## src/rtl/svc_axi_router_rd_if.sv

```systemverilog
// rtl/svc_axi_router_rd_if.sv - AXI read-channel bundle between one manager and NUM_S subordinate lanes
interface svc_axi_router_rd_if #(
    parameter int NUM_S          = 2,
    parameter int AXI_ADDR_WIDTH = 8,
    parameter int AXI_DATA_WIDTH = 16,
    parameter int AXI_ID_WIDTH   = 4
);
    logic                                        s_axi_arvalid;
    logic                                        s_axi_arready;
    logic [AXI_ID_WIDTH-1:0]                     s_axi_arid;
    logic [AXI_ADDR_WIDTH-1:0]                   s_axi_araddr;
    logic [7:0]                                  s_axi_arlen;
    logic [2:0]                                  s_axi_arsize;
    logic [1:0]                                  s_axi_arburst;
    logic                                        s_axi_rvalid;
    logic                                        s_axi_rready;
    logic [AXI_ID_WIDTH-1:0]                     s_axi_rid;
    logic [AXI_DATA_WIDTH-1:0]                   s_axi_rdata;
    logic [1:0]                                  s_axi_rresp;
    logic                                        s_axi_rlast;

    logic [NUM_S-1:0]                            m_axi_arvalid;
    logic [NUM_S-1:0]                            m_axi_arready;
    logic [NUM_S-1:0][AXI_ID_WIDTH-1:0]          m_axi_arid;
    logic [NUM_S-1:0][AXI_ADDR_WIDTH-1:0]        m_axi_araddr;
    logic [NUM_S-1:0][7:0]                       m_axi_arlen;
    logic [NUM_S-1:0][2:0]                       m_axi_arsize;
    logic [NUM_S-1:0][1:0]                       m_axi_arburst;
    logic [NUM_S-1:0]                            m_axi_rvalid;
    logic [NUM_S-1:0]                            m_axi_rready;
    logic [NUM_S-1:0][AXI_ID_WIDTH-1:0]          m_axi_rid;
    logic [NUM_S-1:0][AXI_DATA_WIDTH-1:0]        m_axi_rdata;
    logic [NUM_S-1:0][1:0]                       m_axi_rresp;
    logic [NUM_S-1:0]                            m_axi_rlast;

    // Router side: accepts upstream AR, drives downstream AR lanes.
    modport slave (
        input  s_axi_arvalid, s_axi_arid, s_axi_araddr, s_axi_arlen, s_axi_arsize, s_axi_arburst,
        input  s_axi_rready,
        output s_axi_arready, s_axi_rvalid, s_axi_rid, s_axi_rdata, s_axi_rresp, s_axi_rlast,
        output m_axi_arvalid, m_axi_arid, m_axi_araddr, m_axi_arlen, m_axi_arsize, m_axi_arburst,
        output m_axi_rready,
        input  m_axi_arready, m_axi_rvalid, m_axi_rid, m_axi_rdata, m_axi_rresp, m_axi_rlast
    );

    // Environment side: upstream manager plus the subordinate models.
    modport master (
        output s_axi_arvalid, s_axi_arid, s_axi_araddr, s_axi_arlen, s_axi_arsize, s_axi_arburst,
        output s_axi_rready,
        input  s_axi_arready, s_axi_rvalid, s_axi_rid, s_axi_rdata, s_axi_rresp, s_axi_rlast,
        input  m_axi_arvalid, m_axi_arid, m_axi_araddr, m_axi_arlen, m_axi_arsize, m_axi_arburst,
        input  m_axi_rready,
        output m_axi_arready, m_axi_rvalid, m_axi_rid, m_axi_rdata, m_axi_rresp, m_axi_rlast
    );
endinterface

```

## src/rtl/svc_axi_router_rd.sv

```systemverilog
// rtl/svc_axi_router_rd.sv - 1-to-NUM_S AXI read router, one burst in flight, DECERR for unmapped selects
module svc_axi_router_rd #(
    parameter int NUM_S          = 2,
    parameter int AXI_ADDR_WIDTH = 8,
    parameter int AXI_DATA_WIDTH = 16,
    parameter int AXI_ID_WIDTH   = 4,
    parameter int SEL_WIDTH      = $clog2(NUM_S)
) (
    input  logic clk,
    input  logic rst_n,
    svc_axi_router_rd_if.slave bus
);
    typedef enum logic [1:0] {IDLE, ADDR, DATA, ERR} state_t;

    state_t                    state_q, state_d;
    logic                      arready_q;
    logic [NUM_S-1:0]          arvalid_q, arvalid_d;
    logic [SEL_WIDTH-1:0]      sel_q, sel_d, dec_sel;
    logic [7:0]                cnt_q, cnt_d;
    logic [AXI_ID_WIDTH-1:0]   id_q;
    logic [AXI_ADDR_WIDTH-1:0] addr_q;
    logic [7:0]                len_q;
    logic [2:0]                size_q;
    logic [1:0]                burst_q;
    logic                      ar_hs, dec_ok;

    logic                      r_valid, r_last;
    logic [AXI_ID_WIDTH-1:0]   r_id;
    logic [AXI_DATA_WIDTH-1:0] r_data;
    logic [1:0]                r_resp;
    logic [NUM_S-1:0]          r_ready_lanes;

    assign dec_sel = bus.s_axi_araddr[AXI_ADDR_WIDTH-1 -: SEL_WIDTH];
    assign dec_ok  = {1'b0, dec_sel} < (SEL_WIDTH+1)'(NUM_S);
    assign ar_hs   = bus.s_axi_arvalid && arready_q;

    always_comb begin
        state_d       = state_q;
        sel_d         = sel_q;
        cnt_d         = cnt_q;
        arvalid_d     = '0;
        r_valid       = 1'b0;
        r_last        = 1'b0;
        r_id          = '0;
        r_data        = '0;
        r_resp        = 2'b00;
        r_ready_lanes = '0;
        case (state_q)
            IDLE: begin
                if (ar_hs) begin
                    sel_d = dec_sel;
                    if (dec_ok) begin
                        state_d = ADDR;
                    end else begin
                        state_d = ERR;
                        cnt_d   = bus.s_axi_arlen;
                    end
                end
            end
            ADDR: begin
                // arvalid_q is one-hot on sel, so this is the selected lane's handshake.
                if (|(arvalid_q & bus.m_axi_arready)) state_d = DATA;
            end
            DATA: begin
                for (int i = 0; i < NUM_S; i++) begin
                    if (sel_q == SEL_WIDTH'(i)) begin
                        r_valid          = bus.m_axi_rvalid[i];
                        r_id             = bus.m_axi_rid[i];
                        r_data           = bus.m_axi_rdata[i];
                        r_resp           = bus.m_axi_rresp[i];
                        r_last           = bus.m_axi_rlast[i];
                        r_ready_lanes[i] = bus.s_axi_rready;
                    end
                end
                if (r_valid && bus.s_axi_rready && r_last) state_d = IDLE;
            end
            ERR: begin
                r_valid = 1'b1;
                r_id    = id_q;
                r_resp  = 2'b11;
                r_last  = (cnt_q == 8'd0);
                if (bus.s_axi_rready) begin
                    if (cnt_q == 8'd0) state_d = IDLE;
                    else               cnt_d   = cnt_q - 8'd1;
                end
            end
            default: state_d = IDLE;
        endcase
        if (state_d == ADDR) begin
            for (int i = 0; i < NUM_S; i++) begin
                if (sel_d == SEL_WIDTH'(i)) arvalid_d[i] = 1'b1;
            end
        end
    end

    always_ff @(posedge clk or negedge rst_n) begin
        if (!rst_n) begin
            state_q   <= IDLE;
            arready_q <= 1'b0;
            arvalid_q <= '0;
            sel_q     <= '0;
            cnt_q     <= '0;
            id_q      <= '0;
            addr_q    <= '0;
            len_q     <= '0;
            size_q    <= '0;
            burst_q   <= '0;
        end else begin
            state_q   <= state_d;
            arready_q <= (state_d == IDLE);
            arvalid_q <= arvalid_d;
            sel_q     <= sel_d;
            cnt_q     <= cnt_d;
            if (ar_hs) begin
                id_q    <= bus.s_axi_arid;
                addr_q  <= bus.s_axi_araddr;
                len_q   <= bus.s_axi_arlen;
                size_q  <= bus.s_axi_arsize;
                burst_q <= bus.s_axi_arburst;
            end
        end
    end

    assign bus.s_axi_arready = arready_q;
    assign bus.m_axi_arvalid = arvalid_q;
    assign bus.m_axi_rready  = r_ready_lanes;
    assign bus.s_axi_rvalid  = r_valid;
    assign bus.s_axi_rid     = r_id;
    assign bus.s_axi_rdata   = r_data;
    assign bus.s_axi_rresp   = r_resp;
    assign bus.s_axi_rlast   = r_last;

    // Payload is broadcast; only the lane with arvalid acts on it.
    always_comb begin
        for (int i = 0; i < NUM_S; i++) begin
            bus.m_axi_arid[i]    = id_q;
            bus.m_axi_araddr[i]  = addr_q;
            bus.m_axi_arlen[i]   = len_q;
            bus.m_axi_arsize[i]  = size_q;
            bus.m_axi_arburst[i] = burst_q;
        end
    end
endmodule
```

## src/flat_wrapper.sv

```systemverilog
// flat-port wrapper written by rule: the top's interface ports become plain ports
module svc_axi_router_rd_flat 
#(
    parameter int NUM_S          = 2,
    parameter int AXI_ADDR_WIDTH = 8,
    parameter int AXI_DATA_WIDTH = 16,
    parameter int AXI_ID_WIDTH   = 4,
    parameter int SEL_WIDTH      = $clog2(NUM_S)
)
  (clk, rst_n, bus_s_axi_arvalid, bus_s_axi_arid, bus_s_axi_araddr, bus_s_axi_arlen, bus_s_axi_arsize, bus_s_axi_arburst, bus_s_axi_rready, bus_s_axi_arready, bus_s_axi_rvalid, bus_s_axi_rid, bus_s_axi_rdata, bus_s_axi_rresp, bus_s_axi_rlast, bus_m_axi_arvalid, bus_m_axi_arid, bus_m_axi_araddr, bus_m_axi_arlen, bus_m_axi_arsize, bus_m_axi_arburst, bus_m_axi_rready, bus_m_axi_arready, bus_m_axi_rvalid, bus_m_axi_rid, bus_m_axi_rdata, bus_m_axi_rresp, bus_m_axi_rlast);
  svc_axi_router_rd_if #(.NUM_S(NUM_S), .AXI_ADDR_WIDTH(AXI_ADDR_WIDTH), .AXI_DATA_WIDTH(AXI_DATA_WIDTH), .AXI_ID_WIDTH(AXI_ID_WIDTH)) bus_i ();
  input  logic clk;
  input  logic rst_n;
  input wire logic [$bits(bus_i.s_axi_arvalid)-1:0] bus_s_axi_arvalid;
  input wire logic [$bits(bus_i.s_axi_arid)-1:0] bus_s_axi_arid;
  input wire logic [$bits(bus_i.s_axi_araddr)-1:0] bus_s_axi_araddr;
  input wire logic [$bits(bus_i.s_axi_arlen)-1:0] bus_s_axi_arlen;
  input wire logic [$bits(bus_i.s_axi_arsize)-1:0] bus_s_axi_arsize;
  input wire logic [$bits(bus_i.s_axi_arburst)-1:0] bus_s_axi_arburst;
  input wire logic [$bits(bus_i.s_axi_rready)-1:0] bus_s_axi_rready;
  output wire logic [$bits(bus_i.s_axi_arready)-1:0] bus_s_axi_arready;
  output wire logic [$bits(bus_i.s_axi_rvalid)-1:0] bus_s_axi_rvalid;
  output wire logic [$bits(bus_i.s_axi_rid)-1:0] bus_s_axi_rid;
  output wire logic [$bits(bus_i.s_axi_rdata)-1:0] bus_s_axi_rdata;
  output wire logic [$bits(bus_i.s_axi_rresp)-1:0] bus_s_axi_rresp;
  output wire logic [$bits(bus_i.s_axi_rlast)-1:0] bus_s_axi_rlast;
  output wire logic [$bits(bus_i.m_axi_arvalid)-1:0] bus_m_axi_arvalid;
  output wire logic [$bits(bus_i.m_axi_arid)-1:0] bus_m_axi_arid;
  output wire logic [$bits(bus_i.m_axi_araddr)-1:0] bus_m_axi_araddr;
  output wire logic [$bits(bus_i.m_axi_arlen)-1:0] bus_m_axi_arlen;
  output wire logic [$bits(bus_i.m_axi_arsize)-1:0] bus_m_axi_arsize;
  output wire logic [$bits(bus_i.m_axi_arburst)-1:0] bus_m_axi_arburst;
  output wire logic [$bits(bus_i.m_axi_rready)-1:0] bus_m_axi_rready;
  input wire logic [$bits(bus_i.m_axi_arready)-1:0] bus_m_axi_arready;
  input wire logic [$bits(bus_i.m_axi_rvalid)-1:0] bus_m_axi_rvalid;
  input wire logic [$bits(bus_i.m_axi_rid)-1:0] bus_m_axi_rid;
  input wire logic [$bits(bus_i.m_axi_rdata)-1:0] bus_m_axi_rdata;
  input wire logic [$bits(bus_i.m_axi_rresp)-1:0] bus_m_axi_rresp;
  input wire logic [$bits(bus_i.m_axi_rlast)-1:0] bus_m_axi_rlast;
  assign bus_i.s_axi_arvalid = bus_s_axi_arvalid;
  assign bus_i.s_axi_arid = bus_s_axi_arid;
  assign bus_i.s_axi_araddr = bus_s_axi_araddr;
  assign bus_i.s_axi_arlen = bus_s_axi_arlen;
  assign bus_i.s_axi_arsize = bus_s_axi_arsize;
  assign bus_i.s_axi_arburst = bus_s_axi_arburst;
  assign bus_i.s_axi_rready = bus_s_axi_rready;
  assign bus_s_axi_arready = bus_i.s_axi_arready;
  assign bus_s_axi_rvalid = bus_i.s_axi_rvalid;
  assign bus_s_axi_rid = bus_i.s_axi_rid;
  assign bus_s_axi_rdata = bus_i.s_axi_rdata;
  assign bus_s_axi_rresp = bus_i.s_axi_rresp;
  assign bus_s_axi_rlast = bus_i.s_axi_rlast;
  assign bus_m_axi_arvalid = bus_i.m_axi_arvalid;
  assign bus_m_axi_arid = bus_i.m_axi_arid;
  assign bus_m_axi_araddr = bus_i.m_axi_araddr;
  assign bus_m_axi_arlen = bus_i.m_axi_arlen;
  assign bus_m_axi_arsize = bus_i.m_axi_arsize;
  assign bus_m_axi_arburst = bus_i.m_axi_arburst;
  assign bus_m_axi_rready = bus_i.m_axi_rready;
  assign bus_i.m_axi_arready = bus_m_axi_arready;
  assign bus_i.m_axi_rvalid = bus_m_axi_rvalid;
  assign bus_i.m_axi_rid = bus_m_axi_rid;
  assign bus_i.m_axi_rdata = bus_m_axi_rdata;
  assign bus_i.m_axi_rresp = bus_m_axi_rresp;
  assign bus_i.m_axi_rlast = bus_m_axi_rlast;
  svc_axi_router_rd #(.NUM_S(NUM_S), .AXI_ADDR_WIDTH(AXI_ADDR_WIDTH), .AXI_DATA_WIDTH(AXI_DATA_WIDTH), .AXI_ID_WIDTH(AXI_ID_WIDTH), .SEL_WIDTH(SEL_WIDTH)) u_core (.clk(clk), .rst_n(rst_n), .bus(bus_i));
endmodule
```

## config.mk

```make
export PLATFORM = asap7
export DESIGN_NAME = svc_axi_router_rd_flat
export DESIGN_NICKNAME = d
export VERILOG_FILES = /design/src/rtl/svc_axi_router_rd_if.sv /design/src/rtl/svc_axi_router_rd.sv /design/src/flat_wrapper.sv
export SDC_FILE = /design/constraint.sdc
export NUM_CORES = 1
export LEC_CHECK = 0
export ABC_AREA = 1
export BUFFER_PORTS_ARGS = -buffer_cell BUFx4_ASAP7_75t_R
export CORE_MARGIN = 1
export CORE_UTILIZATION = 50
export CORNER = BC
export CTS_CLUSTER_SIZE = 28
export DETAILED_ROUTE_END_ITERATION = 8
export GPL_TIMING_DRIVEN = 0
export PLACE_DENSITY = 0.86
export SYNTH_ARGS = -nofsm -noshare
export SYNTH_HDL_FRONTEND = slang
export SYNTH_SLANG_ARGS = --single-unit
```

## constraint.sdc

```tcl
# times in ps, capacitances in fF
create_clock -name clk -period 490 [get_ports clk]
set_clock_uncertainty 15 [all_clocks]
set_input_delay 49 -clock clk [delete_from_list [all_inputs] [get_ports clk]]
set_output_delay 49 -clock clk [all_outputs]
set_load 0.5 [all_outputs]
```

### After elaboration in Yosys (flattened, before gate mapping)

Index checks and enable logic that the tools add are counted.

| word-level totals | value |
|---|---|
| output and inout bits | 79 |
| bits in registers | 39 |
| input bits | 79 |
| logic and storage cells | 51 |

| cells by class | value |
|---|---|
| mux-type cells | 26 |
| add/subtract/negate cells | 1 |
| bitwise operators | 2 |
| eq/ne operators | 4 |
| reduce and logical (&&, ||, !) cells | 8 |

Operator list:

| cell | number |
|---|---|
| 16-bit two-way mux | 2 |
| 2-bit two-way mux | 8 |
| 1-bit two-way mux | 10 |
| 8-bit zero test | 1 |
| 2-bit one-hot mux with 4 select lines | 1 |
| 4-bit one-hot mux with 2 select lines | 1 |
| 8-bit by 1-bit subtractor with 8-bit output, second input constant | 1 |
| 2-bit by 1-bit == test with 1-bit output, second input constant | 2 |
| 2-bit == test, second input constant | 2 |
| 2-bit zero test | 2 |
| 4-bit two-way mux | 1 |
| 1-bit one-hot mux with 2 select lines | 2 |
| 2-bit one-hot mux with 2 select lines | 1 |
| 1-bit logical AND | 3 |
| 3-bit AND reduction | 1 |
| 2-bit bitwise AND | 1 |
| 2-bit OR reduction | 1 |
| 1-bit inverter | 1 |

### Longest topological paths before layout

Gate-level depths: netlist of run 1.

| depth | value |
|---|---|
| depth in word-level cells | 8 |
| mapped depth | 6 |

### Least setup slack after synthesis of run 1

Ideal clock, no wire load.

| timing path | value |
|---|---|
| kind | flip-flop to output port |
| start | register u_core.state_q[0] |
| end | output bus_s_axi_rdata[2] |
| stages on the path, launching flop included | 6 |
| data required time | 426.0 ps |
| path slack | 278.5 ps |
| arrival time | 147.5 ps |
| path buffers | 1 |
| path through | DFFASRHQNx1 > INVx1 > NOR2x2 > BUFx3 > OA21x2 > OA21x2 |

| between the ends | value |
|---|---|
| longest elaborated chain between the ends | 2 |

Ends and longest elaborated chain:

| what | line | RTL |
|---|---|---|
| from (decl) | svc_axi_router_rd.sv:15 | `state_t state_q, state_d;` |
| from (signal assigned) | svc_axi_router_rd.sv:109 | `state_q <= state_d;` |
| 2-bit == test | svc_axi_router_rd.sv:48 | `case (state_q)` |
| 16-bit two-way mux | svc_axi_router_rd.sv:48 |  |
| to (decl) | flat_wrapper.sv:24 | `output wire logic [$bits(bus_i.s_axi_rdata)-1:0] bus_s_axi_rdata;` |

No other way between the ends.

### Worst setup path in the final report of run 1

| timing path | value |
|---|---|
| start | register u_core.state_q[0] |
| end | output bus_s_axi_rdata[5] |

The elaborated chain is that of the path after synthesis.

==> metrics, run 1 <==
Critical Path AT=220 ps; Max clock buf depth=2; Final TNS setup=0 ps; leading area contributor after synthesis=DFFASRHQNx1; Worst Tran Pin Value=87.3 ps; DR WL/cell=1.71 um; # diodes=0; fin crit share=58.0%; CP Class=flip-flop to output pin; # setup viols final=0; max_slew headroom=72.7%; Worst-Skew Late Latency=40 ps; GRT Total Usage=10.6%; post-DP HPWL=786 um; Synth top area share=42.2%; clock-pin transition on the worst setup and hold timing paths=30 ps; root buf cell=BUFx2; core box area=67.4 um^2; Worst Hold Class=input port to async pin; max-cap viol count=0; Yosys cell types=23; First-pass DRT Iterations=2; TritonCTS clock tree=built; leakage=30.3 nW; RSZ-0062 raised after global routing=false; Critical Path RT=426 ps; register area=14.8 um^2; area post-placement=54.5 um^2; post-route non-filler standard cell count=543; crit path from=u_core.state_q[0]; Critical Path Start Type=flip-flop; Die H=10.4 um; pre-CTS worst setup slack=253 ps; Ys Warns=1; sequential area share after synthesis=42.2%; via/cell ratio=5.82; H-tree levels=2; clk sinks=39; area taken by multi-input logic gates=15.5 um^2; DR iter-0 viols=39; Achievable Freq=3520 MHz; net count reported at finish=561; share of cells above drive strength 1=52.8%; Int Power=0.573 mW; Mean Syn Cell Area=0.126 um^2; Final Util=82.1%; top post-synthesis cells by area=DFFASRHQNx1 (42%), OA21x2 (9.3%), AO21x1 (9.0%); IO buf count=157; Layout area overhead=57.7%; crit path time final=284 ps; outcome=finished, final reports clean; # DRC=0; Vias=3,158; most frequent cells in the layout=BUFx4 (157), INVx1 (44), BUFx2 (41), DFFASRHQNx1 (39), TIEHIx1 (39); launching point of the worst reg2reg path=u_core.state_q[1]; worst vdd ir=3.94 mV; vias in the first global route=3,073; CP Max Fanout=10; Fin. Hold Viols=0; I/O pin count=158; dpl cells=534; post-route worst setup slack=206 ps; Mapped Cells=279; Initial Util=52.0%; maximum number of pins on one net before global-route repair=40; net switching power=0.304 mW; postcts setup bufs=0; FF+latch count, synth=39; DRT antenna net count=0; # fillers=347; commonest non-fill, non-tap cell in the layout=BUFx4; Flop pwr share=28.7%; final instance area=55.3 um^2; Clock Power Share=7.9%; die area=108 um^2; Final Slew Violations=0; hold_ws=7.59 ps; Placer Congestion=0.546; Comb pwr share=63.5%; first-pass GRT wire length=1460 um; total wire length=928 um; Switching Share=34.6%; Setup crit end kind=output pin; # rows=30; GR Overflow Total=0; power density over the cells=15,900 nW/um^2; Die X=10.4 um; post-synthesis cell area=35.1 um^2; Power Total=0.877 mW; cts bufs inserted=5
[kinds of logic (layout without fill, tap and decap cells)]
group | Yosys count | after routing | share of synthesized area (%)
flops | 39 | 39 | 42.2
buf+inv | 82 | 248 | 13.4
other cells | 1 | 39 | 0.125
xor+xnor | 3 | 3 | 1.46
simple gates | 70 | 70 | 18.9
compound gates | 84 | 84 | 23.9
[layout make-up]
type / count / share of cell area, %
inverters: 45 / 3.59
repair buffers: 158 / 29.1
clock inverters: 2 / 0.317
plain buffers: 37 / 4.93
clock buffers: 6 / 0.976
tie cells: 39 / 3.09
multi-input cells: 157 / 28.1
well taps: 60 / 3.17
flip-flops and latches: 39 / 26.7
[flip-flops by register name, indices dropped and copies added, names as in the netlist, 2 cells and up]
name,cells
u_core.state_q,2
u_core.cnt_q,8
u_core.bus.m_axi_arvalid,2
u_core.burst_q,2
u_core.id_q,4
u_core.size_q,3
u_core.addr_q,8
u_core.len_q,8
[routing by layer]
layer  share of wire [%]  wire (um)  track usage (%)  vias up
M4                    10         97             3.76      117
M1                     -          -                -     1215
M7                     0          0                0        -
M5                    11        106             7.43        0
M6                     0          0                0        0
M2                    31        290             20.0     1582
M3                    47        434             21.0      244
[worst max-delay path, stage by stage (launching register included)]
cell         delay, ps
DFFASRHQNx1         62
INVx1               25
NOR2x2              19
BUFx3               22
OA21x2              18
OA21x2              15
BUFx4               16
[synth_stat cells (all sizes together)]
| library cell | count |
|---|---|
| AND2 | 10 |
| AND3 | 4 |
| AO21 | 36 |
| AO22 | 6 |
| AOI21 | 3 |
| BUF | 37 |
| DFFASRHQN | 39 |
| INV | 45 |
| NAND2 | 16 |
| NAND3 | 1 |
| NOR2 | 35 |
| NOR3 | 1 |
| OA21 | 32 |
| OAI21 | 7 |
| OR2 | 2 |
| OR4 | 1 |
| TIEHI | 1 |
| XNOR2 | 1 |
| XOR2 | 2 |
[worst paths after layout]
path	slack [ps]	cells after the start	endpoint
setup / recovery	206	6	bus_s_axi_rdata[5]
hold / removal	8	2	u_core.len_q[0]
setup reg to reg	292	6	u_core.cnt_q[7]
hold reg to reg	25	1	u_core.cnt_q[6]
max in group asynchronous	422	2	u_core.addr_q[3]
min in group clk	8	2	u_core.len_q[0]
[power groups by stage]
stage | combinational (mW) | clock, mW | sequential [mW]
2_1_floorplan | 0.314 | 0 | 0.250
3_3_place_gp | 0.551 | 0 | 0.253
3_5_place_dp | 0.558 | 0 | 0.255
4_1_cts | 0.560 | 0.0687 | 0.251
5_1_grt | 0.581 | 0.0720 | 0.255
6_report | 0.557 | 0.0688 | 0.251
[timing repair]
| action | 4_1_cts | 5_1_grt |
|---|---|---|
| hold buffers | 0 | 1 |
| gates resized for setup | 0 | 0 |
| endpoints found under the hold margin | 0 | 3 |
Power figures use the tool's default switching activity.
==> inputs of run 2 (changes only) <==
Settings changed: ABC_AREA 1 to 0, CORE_UTILIZATION 50 to 47, PLACE_DENSITY 0.86 to 0.81.
Clock period 490 ps to 300 ps, I/O delays scaled along.
==> run 2 against run 1 <==
  * Total power up 52%
  * Highest routed layer unchanged
  * Utilization down 7.4 points
  * Via count up 7.0%
  * Die area up 8.2%
  * Count of clock-buffer cells in the layout unchanged
==> metrics, run 2 <==
net count reported at finish=571 (+1.8%); root buf cell=BUFx2; DRT antenna net count=0 (unchanged); # rows=32 (+6.7%); worst reg-to-reg setup slack=109 ps (-183 ps); Worst Hold Class=input port to flip-flop; GR Overflow Total=0 (unchanged); Setup crit end kind=output pin; Ys Warns=1 (unchanged); Worst Hold Launch=bus_s_axi_arid[2]; Mean Syn Cell Area=0.126 um^2 (+0.38%); cts bufs inserted=5 (unchanged); share of cells above drive strength 1=56.6% (+3.8 points); Mapped Cells=288 (+3.2%); launching point of the worst reg2reg path=u_core.state_q[0]; max_slew headroom=82.8% (+10 points); count leader, synth=AO21x1; clk sinks=39 (unchanged); routed wl M4=106 um (+9.3%); Final TNS setup=0 ps (unchanged); RSZ-0062 raised after global routing=false; first-pass GRT wire length=1510 um (+3.6%); # fillers=466 (+34%); Die X=10.8 um (+4.0%); top_reg_cell synth=DFFASRHQNx1; worst vdd ir=5.05 mV (+28%); WHS Endpoint=u_core.id_q[2]; H-tree levels=2 (unchanged); power density over the cells=23,700 nW/um^2 (+49%); Vias=3,380 (+7.0%); total wire length=976 um (+5.2%); GRT Total Usage=10.3% (-0.29 points); Layout area overhead=55.3%; # setup viols final=0 (unchanged); Achievable Freq=3770 MHz; leakage=32.6 nW (+7.7%); Yosys cell types=35 (+52%); capture point of the worst reg-to-reg path=u_core.cnt_q[3]; CP Class=flip-flop to output pin; outcome=finished, final reports clean; sequential area share after synthesis=40.7% (-1.5 points); Initial Util=48.1% (-4.0 points); DR WL/cell=1.76 um (+2.9%); Worst-Skew Late Latency=38 ps (-2 ps); Fin. Hold Viols=0 (unchanged); async set or reset register ratio after synthesis=100% (unchanged); clock-pin transition on the worst setup and hold timing paths=24 ps (-6 ps); commonest non-fill, non-tap cell in the layout=BUFx4; maximum number of pins on one net before global-route repair=27 (-33%); crit path time final=265 ps; Critical Path RT=255 ps (-171 ps); IO buf count=155 (-1.3%); WL M3=454 um (+4.6%); core box area=75.6 um^2 (+12%); biggest regs=u_core.addr_q (8), u_core.cnt_q (8), u_core.len_q (8); Die H=10.8 um (+4.0%); commonest cells in the netlist=AO21x1 (47), AND2x2 (44), DFFASRHQNx1 (39); I/O pin count=158 (unchanged); CP Max Fanout=10 (unchanged); TritonCTS clock tree=built; Placer Congestion=0.528 (-3.3%); die area=116 um^2 (+8.2%); Worst Tran Pin Value=55.0 ps (-32.3 ps); Critical Path AT=220 ps (about the same); Final Slew Violations=0 (unchanged); max-cap viol count=0 (unchanged); fin crit share=88.4%; reg2reg path depth=4 (-2); most frequent cells in the layout=BUFx4 (155), BUFx2 (48), AO21x1 (47), AND2x2 (44); postcts setup bufs=0 (unchanged); Routed M2 length=302 um (+4.1%); # DRC=0 (unchanged); post-synthesis cell area=36.3 um^2 (+3.6%); leading area contributor after synthesis=DFFASRHQNx1; Min-Delay Path Depth=3; via/cell ratio=6.09 (+4.7%); vias in the first global route=3,302 (+7.5%); # diodes=0 (unchanged); First-pass DRT Iterations=4 (+2); FF+latch count, synth=39 (unchanged); Critical Path Start Type=flip-flop; Max clock buf depth=2 (unchanged); DR iter-0 viols=60 (+54%); post-DP HPWL=794 um (+1.1%); top post-synthesis cells by area=DFFASRHQNx1 (41%), AO21x1 (11%), AND2x2 (11%); Synth top area share=40.7% (-1.5 points); Power Total=1.34 mW (+52%)
run 2: cell count changes after synthesis, sizes merged, moves of 5 or more:
cell,change
AO22,-6
OA21,-26
OR3,+5
OAI21,-7
OA211,+5
AND3,+24
AO21,+12
INV,-12
AND2,+36
XNOR2,+5
NAND2,-7
NOR2,-32
AND4,+5
run 2: cell families (layout without fill, tap and decap cells):
logic type      Yosys count  after routing  share of synthesized area, %
compound gates           65             65                          17.3
xor+xnor                  6              6                          2.69
buf+inv                  74            239                          12.7
flops                    39             39                          40.7
other cells               1             39                         0.120
simple gates            103            103                          26.5
run 2: area by class of cell:
type                            instances  area [um^2]  area share (%)
Buffer                                 41         3.09            5.48
Clock buffer                            6        0.437           0.776
Timing Repair Buffer                  159         16.1            28.6
Tap cell                               64         1.87            3.31
Tie cell                               39         1.71            3.02
Sequential cell                        39         14.8            26.2
Multi-Input combinational cell        174         16.9            29.9
Inverter                               33         1.53            2.71
run 2: power breakdown:
| group | leakage, nW | switching (mW) | internal (mW) |
|---|---|---|---|
| clock network | 0.261 | 0.0585 | 0.0269 |
| logic | 27.8 | 0.327 | 0.562 |
| registers | 4.56 | 0.0501 | 0.312 |
| total | 32.6 | 0.436 | 0.901 |
run 2: repair_timing:
| item | 4_1_cts | 5_1_grt |
|---|---|---|
| gates resized for setup | 0 | 0 |
| hold buffers | 4 | 0 |
| endpoints found under the hold margin | 41 | 0 |
run 2: per-layer routing:
metal | share of wire, % | GRT usage (%) | up-vias
M4 | 11 | 2.99 | 128
M1 | - | - | 1286
M3 | 47 | 20.0 | 263
M6 | 0 | 0 | 0
M7 | 0 | 0 | -
M2 | 31 | 21.6 | 1703
M5 | 12 | 6.00 | 0
run 2: worst max-delay path: stages (launching register included):
cell,delay [ps]
DFFASRHQNx1,61
INVx1,14
BUFx3,22
AND2x4,22
BUFx2,23
AND2x2,19
BUFx4,17
run 2: how the worst max path moves through the flow:
| stage | startpoint | end | cells past startpoint |
|---|---|---|---|
| 6_report | u_core.state_q[1] | bus_s_axi_rdata[7] | 6 |
| 3_3_place_gp | u_core.state_q[1] | bus_s_axi_rdata[13] | 6 |
| 5_1_grt | u_core.state_q[1] | bus_s_axi_rdata[10] | 6 |
| 3_5_place_dp | u_core.state_q[1] | bus_s_axi_rdata[13] | 6 |
| 2_1_floorplan | u_core.state_q[1] | bus_s_axi_rdata[10] | 5 |
| 4_1_cts | u_core.state_q[1] | bus_s_axi_rdata[7] | 6 |
run 2: through the flow:
step / util, % / setup slack, ps / instances / area [um^2] / hold slack, ps
after floorplan: - / 111 / 326 / 38.0 / -1.90
after global placement: 73.6 / 81.0 / 545 / 55.7 / 28.2
after detailed placement: 73.6 / 80.1 / 545 / 55.7 / 28.4
after CTS: 74.6 / 35.2 / 555 / 56.4 / 1.17
after global routing: 74.6 / 27.4 / 555 / 56.4 / 0.173
final: 74.6 / 34.7 / 555 / 56.4 / 1.56
